**src/rtl/div_pkg.sv**
```systemverilog
// ---------------------------------------------------------------------------
// div_pkg
// Shared types and sizing helpers for the sequential restoring divider.
//   div_state_t : controller states (IDLE, CALC, DONE)
//   DIV_WIDTH   : default operand width of the arithmetic library
//   CNT_W       : iteration counter width for the default operand width
//   cnt_width() : iteration counter width for any operand width
// ---------------------------------------------------------------------------
package div_pkg;

    typedef enum logic [1:0] {
        IDLE = 2'd0,
        CALC = 2'd1,
        DONE = 2'd2
    } div_state_t;

    localparam int DIV_WIDTH = 8;

    // The counter runs 0 .. WIDTH-1, so $clog2(WIDTH) bits are enough.
    function automatic int cnt_width(input int width);
        return $clog2(width);
    endfunction

    localparam int CNT_W = cnt_width(DIV_WIDTH);

endpackage

```
**src/rtl/div_trial_sub.sv**
```systemverilog
// ---------------------------------------------------------------------------
// div_trial_sub
// Combinational (WIDTH+1)-bit trial subtraction r - {1'b0, divisor}, built
// as r + ~{1'b0, divisor} + 1 with 4-bit carry-lookahead groups that are
// chained group to group, like the library adders.
//   r       in   WIDTH+1  shifted partial remainder
//   divisor in   WIDTH    unsigned divisor
//   diff    out  WIDTH    low WIDTH bits of r - divisor
//   borrow  out  1        1 when r < divisor (inverted carry out)
// The top difference bit is not produced: whenever the subtraction does not
// borrow, the result is below the divisor and fits in WIDTH bits.
// ---------------------------------------------------------------------------
module div_trial_sub #(
    parameter int WIDTH = 8
) (
    input  logic [WIDTH:0]   r,
    input  logic [WIDTH-1:0] divisor,
    output logic [WIDTH-1:0] diff,
    output logic             borrow
);

    localparam int N = WIDTH + 1;

    logic [N-1:0] op_b;
    logic [N-1:0] gen;
    logic [N-1:0] prop;
    logic [N:0]   carry;
    logic         term;
    logic         look;

    assign op_b = ~{1'b0, divisor};
    assign gen  = r & op_b;
    assign prop = r ^ op_b;

    // Inside a group every carry is the full lookahead expression of the
    // group carry-in; only the group carry-in itself comes from the group
    // below. The last group may be shorter than four bits.
    // NOTE: every variable driven here gets a default before any branch, so
    // no path leaves a value unassigned and no latch is inferred.
    always_comb begin
        carry    = '0;
        term     = 1'b0;
        look     = 1'b0;
        carry[0] = 1'b1;              // +1 of the two's complement
        for (int base = 0; base < N; base += 4) begin
            for (int j = 0; j < 4; j++) begin
                if (base + j < N) begin
                    term = carry[base];
                    for (int k = base; k <= base + j; k++) term = term & prop[k];
                    look = term;
                    for (int k = base; k <= base + j; k++) begin
                        term = gen[k];
                        for (int m = k + 1; m <= base + j; m++) term = term & prop[m];
                        look = look | term;
                    end
                    carry[base+j+1] = look;
                end
            end
        end
    end

    assign diff   = prop[WIDTH-1:0] ^ carry[WIDTH-1:0];
    assign borrow = ~carry[N];

endmodule

```
**src/rtl/seq_restoring_divider.sv**
```systemverilog
// ---------------------------------------------------------------------------
// seq_restoring_divider
// Sequential unsigned radix-2 restoring divider, one quotient bit per clock,
// valid/ready handshake on both sides. All outputs come from registers.
//   clk         in   1      clock, all updates on posedge
//   rst_n       in   1      synchronous active-low reset
//   in_valid    in   1      dividend/divisor valid
//   in_ready    out  1      divider idle, can accept an operation
//   dividend    in   WIDTH  unsigned dividend
//   divisor     in   WIDTH  unsigned divisor
//   out_valid   out  1      quotient/remainder/div_by_zero valid
//   out_ready   in   1      consumer takes the result
//   quotient    out  WIDTH  unsigned quotient ({WIDTH{1}} on divide by zero)
//   remainder   out  WIDTH  unsigned remainder (dividend on divide by zero)
//   div_by_zero out  1      divisor was zero for this result
// Latency: WIDTH cycles from accept to out_valid, 0 for a zero divisor.
// ---------------------------------------------------------------------------
module seq_restoring_divider
    import div_pkg::*;
#(
    parameter int WIDTH = DIV_WIDTH       // must be >= 2
) (
    input  logic             clk,
    input  logic             rst_n,
    input  logic             in_valid,
    output logic             in_ready,
    input  logic [WIDTH-1:0] dividend,
    input  logic [WIDTH-1:0] divisor,
    output logic             out_valid,
    input  logic             out_ready,
    output logic [WIDTH-1:0] quotient,
    output logic [WIDTH-1:0] remainder,
    output logic             div_by_zero
);

    localparam int CNT_BITS = cnt_width(WIDTH);
    localparam logic [CNT_BITS-1:0] LAST_ITER = CNT_BITS'(WIDTH - 1);

    div_state_t          state;
    div_state_t          state_next;
    logic [CNT_BITS-1:0] cnt;
    logic [WIDTH-1:0]    divisor_r;
    // The partial remainder is always below the divisor between iterations,
    // so its top bit would be constant zero; it only exists in the shift.
    logic [WIDTH-1:0]    rem_acc;
    logic [WIDTH-1:0]    q_acc;

    logic [WIDTH:0]      shifted;
    logic [WIDTH-1:0]    trial_diff;
    logic                trial_borrow;
    logic [WIDTH-1:0]    rem_step;
    logic [WIDTH-1:0]    q_step;

    logic accept;
    logic last_iter;

    assign accept    = (state == IDLE) && in_valid;
    assign last_iter = (state == CALC) && (cnt == LAST_ITER);

    // Datapath of one iteration: shift the next dividend bit in, trial
    // subtract, keep the difference only when it did not go negative.
    assign shifted  = {rem_acc, q_acc[WIDTH-1]};
    assign rem_step = trial_borrow ? shifted[WIDTH-1:0] : trial_diff;
    assign q_step   = {q_acc[WIDTH-2:0], ~trial_borrow};

    div_trial_sub #(.WIDTH(WIDTH)) u_trial_sub (
        .r       (shifted),
        .divisor (divisor_r),
        .diff    (trial_diff),
        .borrow  (trial_borrow)
    );

    // State register.
    // NOTE: sequential state uses non-blocking assignments so every register
    // samples the values from before the edge, independent of block order.
    always_ff @(posedge clk) begin
        if (!rst_n) state <= IDLE;
        else        state <= state_next;
    end

    // Next-state logic.
    always_comb begin
        state_next = state;
        unique case (state)
            IDLE:    if (in_valid) state_next = (divisor != '0) ? CALC : DONE;
            CALC:    if (cnt == LAST_ITER) state_next = DONE;
            DONE:    if (out_ready) state_next = IDLE;
            default: state_next = IDLE;
        endcase
    end

    // Handshake outputs decode the registered state only.
    always_comb begin
        in_ready  = (state == IDLE);
        out_valid = (state == DONE);
    end

    // Iteration registers and result registers. Operands are sampled only at
    // the accept edge; results are held for as long as DONE lasts.
    // NOTE: the datapath registers are reset as well, so a reset mid-operation
    // leaves no trace of the aborted partial result on the outputs.
    always_ff @(posedge clk) begin
        if (!rst_n) begin
            cnt         <= '0;
            divisor_r   <= '0;
            rem_acc     <= '0;
            q_acc       <= '0;
            quotient    <= '0;
            remainder   <= '0;
            div_by_zero <= 1'b0;
        end else if (accept) begin
            divisor_r <= divisor;
            rem_acc   <= '0;
            q_acc     <= dividend;
            cnt       <= '0;
            if (divisor == '0) begin
                quotient    <= '1;
                remainder   <= dividend;
                div_by_zero <= 1'b1;
            end else begin
                div_by_zero <= 1'b0;
            end
        end else if (state == CALC) begin
            rem_acc <= rem_step;
            q_acc   <= q_step;
            cnt     <= cnt + 1'b1;
            if (last_iter) begin
                quotient  <= q_step;
                remainder <= rem_step;
            end
        end
    end

endmodule

```
**config.mk**
```make
export PLATFORM = ihp-sg13g2
export DESIGN_NAME = seq_restoring_divider
export DESIGN_NICKNAME = d
export VERILOG_FILES = /design/src/rtl/div_pkg.sv /design/src/rtl/div_trial_sub.sv /design/src/rtl/seq_restoring_divider.sv
export SDC_FILE = /design/constraint.sdc
export NUM_CORES = 1
export LEC_CHECK = 0
export ABC_AREA = 1
export BUFFER_PORTS_ARGS = -buffer_cell sg13g2_buf_2
export CAP_MARGIN = 20
export CORE_ASPECT_RATIO = 0.9
export CORE_MARGIN = 20
export CORE_UTILIZATION = 51
export DETAILED_ROUTE_END_ITERATION = 7
export GPL_TIMING_DRIVEN = 0
export PLACE_DENSITY = 0.77
export SETUP_SLACK_MARGIN = 0.15
export SYNTH_ARGS = -nofsm -noshare
export SYNTH_HDL_FRONTEND = slang
export SYNTH_SLANG_ARGS = --single-unit
```
**constraint.sdc**
```tcl
create_clock -name clk -period 1.3 [get_ports clk]
set_input_delay 0.26 -clock clk [delete_from_list [all_inputs] [get_ports clk]]
set_output_delay 0.26 -clock clk [all_outputs]
set_load 0.01 [all_outputs]
```
# After elaboration in Yosys (flattened, before gate mapping)

Cells that the tools add are included.

$add $sub $neg: 1
Multiply operators: 0
Divide/modulo/power cells: 0
Magnitude comparators: 0
Equal/unequal tests: 7
Shifts and indexed selects: 0
Muxes and demuxes: 17
Bitwise gates (word level): 46
Reduce and logical (&&, ||, !) cells: 10

Operator list:

| kind                  | count |
|---|---|
| $mux W8               | 11 |
| $or A1 B1 Y1          | 21 |
| $and A1 B1 Y1         | 20 |
| $and A9 B9 Y9         | 1 |
| $not A8 Y9            | 1 |
| $xor A9 B9 Y9         | 1 |
| $logic_not A8 Y1      | 1 |
| $mux W2               | 4 |
| $reduce_bool A8 Y1    | 1 |
| $xor A8 B8 Y8         | 1 |
| $pmux W2 S3           | 1 |
| $reduce_and A3 Y1     | 2 |
| $ne A2 B1 Y1 const B  | 2 |
| $ne A2 B2 Y1 const B  | 2 |
| $reduce_bool A2 Y1    | 2 |
| $add A3 B1 Y3 const B | 1 |
| $eq A3 B3 Y1 const B  | 1 |
| $eq A2 B1 Y1 const B  | 1 |
| $eq A2 B2 Y1 const B  | 1 |
| $logic_and A1 B1 Y1   | 2 |
| $logic_not A2 Y1      | 1 |
| $reduce_or A2 Y1      | 1 |
| $mux W1               | 1 |
| $not A1 Y1            | 1 |

Flip-flop bits (word level): 46
Bits in latches: 0
RAM bits: 0
ROM bits: 0
Output and inout port bits: 19
Logic and storage cells: 89
Memories kept: 0

# Logic depth before layout (Yosys ltp)

Word-level depth: 23
Depth in mapped cells: 18
Mapped depth without buffers: 18

# Modules after synthesis

Synthesis repeated with hierarchy kept, for this count alone.

Cell total of the unflattened synthesis: 341
Area total of the unflattened synthesis: 4751.9 sq um

By module, submodules not included:

| module                | instances | cells each | area each (sq um) |
|---|---|---|---|
| seq_restoring_divider | 1         | 297        | 4278.4 |
| div_trial_sub         | 1         | 44         | 473.6 |

# Worst setup path after synthesis

No wires, ideal clock.

Path type: register to register
From: register divisor_r[0]
To: register remainder[1]
Data arrival time: 1.206 ns
Data required time: 1.176 ns
Slack: -0.030 ns
Cell stages (with the launch flop): 19
Path buffers: 0
Period minus slack after synthesis: 1.330 ns
Cells stage by stage: dfrbpq_1 > inv_1 > nor2_2 > o21ai_1 > nand2_1 > nand2_2 > nand2_2 > nand2_2 > nand2_2 > nand2_2 > nand2_2 > nand2_2 > nand2_2 > nand2_2 > nand2_2 > nand2_2 > nand2_1 > nand3_1 > a21oi_1

Word-level cells in the longest chain between the ends: 23

Ends and longest elaborated chain:

| item                                                  | line                                     | source |
|---|---|---|
| start: declaration                                    | seq_restoring_divider.sv:42              | `logic [WIDTH-1:0] divisor_r;` |
| start signal: assignment                              | seq_restoring_divider.sv:112             | `divisor_r <= divisor;` |
| $not A8 Y9 *                                          | div_trial_sub.sv:31                      | `assign op_b = ~{1'b0, divisor};` |
| $xor A9 B9 Y9 / $and A9 B9 Y9 (equally long branches) | div_trial_sub.sv:33, div_trial_sub.sv:32 |  |
| $and A1 B1 Y1, on equally long branches (3 in series) | div_trial_sub.sv:49, div_trial_sub.sv:53 |  |
| $or A1 B1 Y1 (4 in series)                            | div_trial_sub.sv:54                      | `look = look \| term;` |
| $and A1 B1 Y1 (4 in series)                           | div_trial_sub.sv:49                      | `for (int k = base; k <= base + j; k++) term = term & prop[k];` |
| $or A1 B1 Y1 (4 in series)                            | div_trial_sub.sv:54                      |  |
| $and A1 B1 Y1                                         | div_trial_sub.sv:49                      |  |
| $or A1 B1 Y1                                          | div_trial_sub.sv:54                      |  |
| $mux W8 *                                             | seq_restoring_divider.sv:63              | `assign rem_step = trial_borrow ? shifted[WIDTH-1:0] : trial_diff;` |
| $mux W8 *                                             | seq_restoring_divider.sv:127             | `if (last_iter) begin` |
| $mux W8 *                                             | seq_restoring_divider.sv:123             | `end else if (state == CALC) begin` |
| $mux W8 *                                             | seq_restoring_divider.sv:111             | `end else if (accept) begin` |
| end signal: assignment                                | seq_restoring_divider.sv:118             | `remainder <= dividend;` |
| end signal: assignment                                | seq_restoring_divider.sv:129             | `remainder <= rem_step;` |
| end: declaration                                      | seq_restoring_divider.sv:32              | `output logic [WIDTH-1:0] remainder,` |

Every way passes the cells marked *; elsewhere a longest branch is shown, timed or not. The select of a mux whose other input is x is not followed.
A chain may end at the register's enable or synchronous reset.

# Worst setup path in the final report

From: register divisor_r[1]
To: register remainder[4]

Word-level cells in the longest chain between the ends: 23

Ends and longest elaborated chain:

| item                                                  | line                                     | source |
|---|---|---|
| $not A8 Y9 *                                          | div_trial_sub.sv:31                      |  |
| $xor A9 B9 Y9                                         | div_trial_sub.sv:33                      | `assign prop = r ^ op_b;` |
| $and A1 B1 Y1, on equally long branches (3 in series) | div_trial_sub.sv:49, div_trial_sub.sv:53 |  |
| $or A1 B1 Y1                                          | div_trial_sub.sv:54                      |  |
| $or A1 B1 Y1 * (3 in series)                          | div_trial_sub.sv:54                      |  |
| $and A1 B1 Y1 (4 in series)                           | div_trial_sub.sv:49                      |  |
| $or A1 B1 Y1 (4 in series)                            | div_trial_sub.sv:54                      |  |
| $and A1 B1 Y1                                         | div_trial_sub.sv:49                      |  |
| $or A1 B1 Y1                                          | div_trial_sub.sv:54                      |  |
| $mux W8 *                                             | seq_restoring_divider.sv:63              |  |
| $mux W8 *                                             | seq_restoring_divider.sv:127             |  |
| $mux W8 *                                             | seq_restoring_divider.sv:123             |  |
| $mux W8 *                                             | seq_restoring_divider.sv:111             |  |

Marked as above.

==> results.py <==
metrics = {
    "critical_path": {
        "critPathArrivalTime_ns": 1.79,
        "critical_path_required_ns": 1.41,
        "reg2reg_from": "divisor_r[1]$_SDFFE_PN0P_",
        "endpoint_kind": "flop",
        "worstPathMaxFanout": 7,
        "ff2ff_setup_slack_ns": -0.38,
        "start_kind": "flop",
        "critical_path_class": "reg2reg",
        "cp_common_cell": "nand2_2",
        "max_stage_delay_ns": 0.19,
        "crit_slowest_cell": "dfrbpq_1",
        "crit_chain": "inv_2 -> nor2_2 -> o21ai_1 -> nand2_1 -> nand2_2 -> buf_1 -> nand2_2 -> nand2_2 -> nand2_2 -> nand2_2 -> nand2_2 -> nand2_2 -> nand2_2 -> nand2_2 -> nand2_2 -> buf_8 -> nand2_2 -> buf_8 -> nand2_2 -> nand3_1 -> a21oi_1",
        "rr_endpoint": "remainder[4]$_SDFFE_PN0P_",
        "path_buf_inv": 4,
        "r2r.worst_path.cells": 21,
        "crit_family": "simple AND/OR/NAND/NOR gates",
    },
    "power_and_ir_drop": {
        "leakage_nw": 165,
        "peakVddDrop_v": 0.00732,
        "powerDensity_nw_per_um2": 576,
        "total_power_w": 0.00348,
    },
    "timing": {
        "drv_slew": 0,
        "relSlewSlack_pct": 91.0,
        "rsz0062_at_grt": "yes",
        "drv_fanout": 0,
        "final.period_utilization_pct": 130,
        "setup_ws_ns": -0.384,
        "tightest_slew_ns": 0.225,
        "hold_viol": 0,
        "worst_hold_slack_ns": 0.197,
        "fin_skew_ns": 0.00508,
        "fin_crit_ns": 1.68,
        "fmax_mhz": 594,
        "setup_violations": 18,
    },
    "placed_design": {
        "dp.cells": 392,
        "io_buffer_count": 37,
        "placedInstanceArea_um2": 5170,
        "hpwl_um": 7370,
        "routabilityCongestion": 0.528,
        "dp_slack_ns": -0.502,
    },
    "worst_hold_path": {
        "holdPathEnd": "remainder[0]$_SDFFE_PN0P_",
        "min_from": "rst_n",
        "hold_path.class": "in2reg",
        "whs_path_depth": 3,
    },
    "die": {
        "ios": 39,
        "n_tap_cell": 0,
        "die_h_um": 128,
        "die_width_um": 138,
        "initial_core_util_pct": 54.1,
        "rows": 22,
        "coreArea_um2": 8100,
        "die_area_um2": 17600,
    },
    "route": {
        "drc": 0,
        "routed_wl_um": 10400,
        "num_vias": 2475,
        "wl_metal3_um": 4450,
        "route.metal4.wl_um": 625,
        "firstDrtPassIters": 4,
        "wl_per_cell_um": 22.7,
        "vias_per_cell": 5.42,
        "drtIter0Drc": 131,
        "wl_metal2_um": 5270,
        "ant_nets": 0,
    },
    "status": {
        "violations": "setup timing",
        "status": "complete, but fails checks",
    },
    "logic_synthesis": {
        "synth_area_per_cell_um2": 14.9,
        "ys_ff_latch": 46,
        "yosysSeqAreaShare_pct": 51.4,
        "syn_area_um2": 4380,
        "synth_cell_types": 21,
        "yosys_warnings": 1,
        "netlist_instances": 294,
        "ys.flop_type": "dfrbpq_1",
    },
    "global_routing": {
        "grt_pass1_wl_um": 15600,
        "grt_max_degree": 9,
        "grt_pass1_vias": 2479,
        "grt-ovfl-total": 0,
        "track_usage_pct": 8.08,
        "antenna_found_initial": 0,
    },
    "clocking": {
        "cts_root_buffer": "buf_4",
        "cts_tree": "built",
        "cts_buffers": 9,
        "clk_latency_ns": 0.23,
        "path_clk_slew_ns": 0.05,
        "h-tree-depth": 3,
        "cts_max_path_buffers": 2,
        "cts_sinks": 46,
    },
    "layout": {
        "final_cell_count_no_fill": 457,
        "design_area_um2": 6040,
        "n_antenna_cell": 0,
        "final_nets": 472,
        "drive_gt1_share_pct": 27.8,
        "area_growth_pct": 37.7,
    },
    "job": {
        "drv_cap": 0,
    },
}
-- through the flow --
stage	setup TNS [ns]	util (%)
6_report	-5.46	74.5
2_1_floorplan	-0.0905	-
3_3_place_gp	-5.13	62.4
4_1_cts	-3.29	71.7
3_5_place_dp	-10.26	63.8
5_1_grt	-7.77	74.5
-- cells by family (layout without fill, tap and decap cells) --
logic type | count (synthesis) | after routing | share of synthesized area [%]
buffers and inverters | 42 | 160 | 5.75
xor gates and xnor gates | 13 | 13 | 4.30
DFF | 46 | 46 | 51.4
AOI/OAI and AO/OA | 76 | 76 | 16.1
other | 1 | 46 | 0.166
and+or+nand+nor | 116 | 116 | 22.3
-- final cells by class --
type                       instances  area, um^2
clock inverter                     2        10.9
clock buffer                      14         167
timing repair buffer             102         973
buffer                            10        92.5
tie                               46         334
multi-input combinational        205        2010
sequential                        46        2260
inverter                          32         189
fill                             381        2070
-- where the power goes --
| group | switching [W] | internal [W] |
|---|---|---|
| clock | 0.000321 | 0.000302 |
| combinational | 0.000455 | 0.000377 |
| sequential | 0.0000308 | 0.00199 |
| total | 0.000806 | 0.00267 |
-- synth_stat cells (all sizes together) (3+ instances only) --
cell	n	area share [%]
nand3	16	3.3
o21ai	39	8.1
nor3	12	2.5
xnor2	12	4.0
dfrbpq	46	51
a21oi	35	7.4
inv	32	4.0
nand2b	3	0.62
nand2	40	7.6
buf	10	1.8
nor2	32	5.5
nor2b	10	2.1
-- layout by cell type (no fill, tap or decap), types with 6 or more instances in the layout --
master | Yosys | routed
nor3_1 | 12 | 12
buf_2 | 3 | 52
nor2_2 | 2 | 6
nand2_1 | 28 | 11
buf_4 | 0 | 9
nor2_1 | 30 | 26
inv_1 | 32 | 28
tiehi | 1 | 46
dfrbpq_1 | 46 | 41
xnor2_1 | 12 | 12
buf_1 | 7 | 58
nor2b_1 | 10 | 8
a21oi_1 | 34 | 24
nand2_2 | 12 | 29
nand3_1 | 16 | 16
a21oi_2 | 1 | 11
o21ai_1 | 39 | 39
-- per-layer routing --
layer	share of wire, %	global-route usage, %	vias up
Metal1	-	-	1280
Metal2	51	21.1	1086
Metal3	43	12.5	101
Metal4	6.0	0	8
Metal5	0.44	0	-
-- worst max-delay path by stage --
| stage | startpoint | to | slack [ns] | cells past startpoint |
|---|---|---|---|---|
| after floorplan | divisor_r[0]$_SDFFE_PN0P_ | remainder[1]$_SDFFE_PN0P_ | -0.02 | 18 |
| after CTS | divisor_r[0]$_SDFFE_PN0P_ | remainder[5]$_SDFFE_PN0P_ | -0.22 | 19 |
| after detailed placement | divisor_r[0]$_SDFFE_PN0P_ | remainder[5]$_SDFFE_PN0P_ | -0.50 | 20 |
| final | divisor_r[1]$_SDFFE_PN0P_ | remainder[4]$_SDFFE_PN0P_ | -0.38 | 21 |
| after global routing | divisor_r[1]$_SDFFE_PN0P_ | remainder[4]$_SDFFE_PN0P_ | -0.51 | 21 |
| after global placement | divisor_r[0]$_SDFFE_PN0P_ | remainder[5]$_SDFFE_PN0P_ | -0.26 | 18 |
-- state kept, by name, indices dropped and copies added (netlist names) --
signal       count
cnt              3
div_by_zero      1
divisor_r        8
q_acc            8
quotient         8
rem_acc          8
remainder        8
state            2
-- worst min-delay path: stages --
cell     delay (ns)
buf_1          0.07
o21ai_1        0.04
a21oi_1        0.03
-- what timing repair did --
item                       in CTS  in global routing
hold buffers                    0                  0
setup endpoints to repair      37                 35
setup buffers                  40                  9
gates resized for setup        36                 33
pin swaps                      11                 15
(Power assumes the default switching activity.)
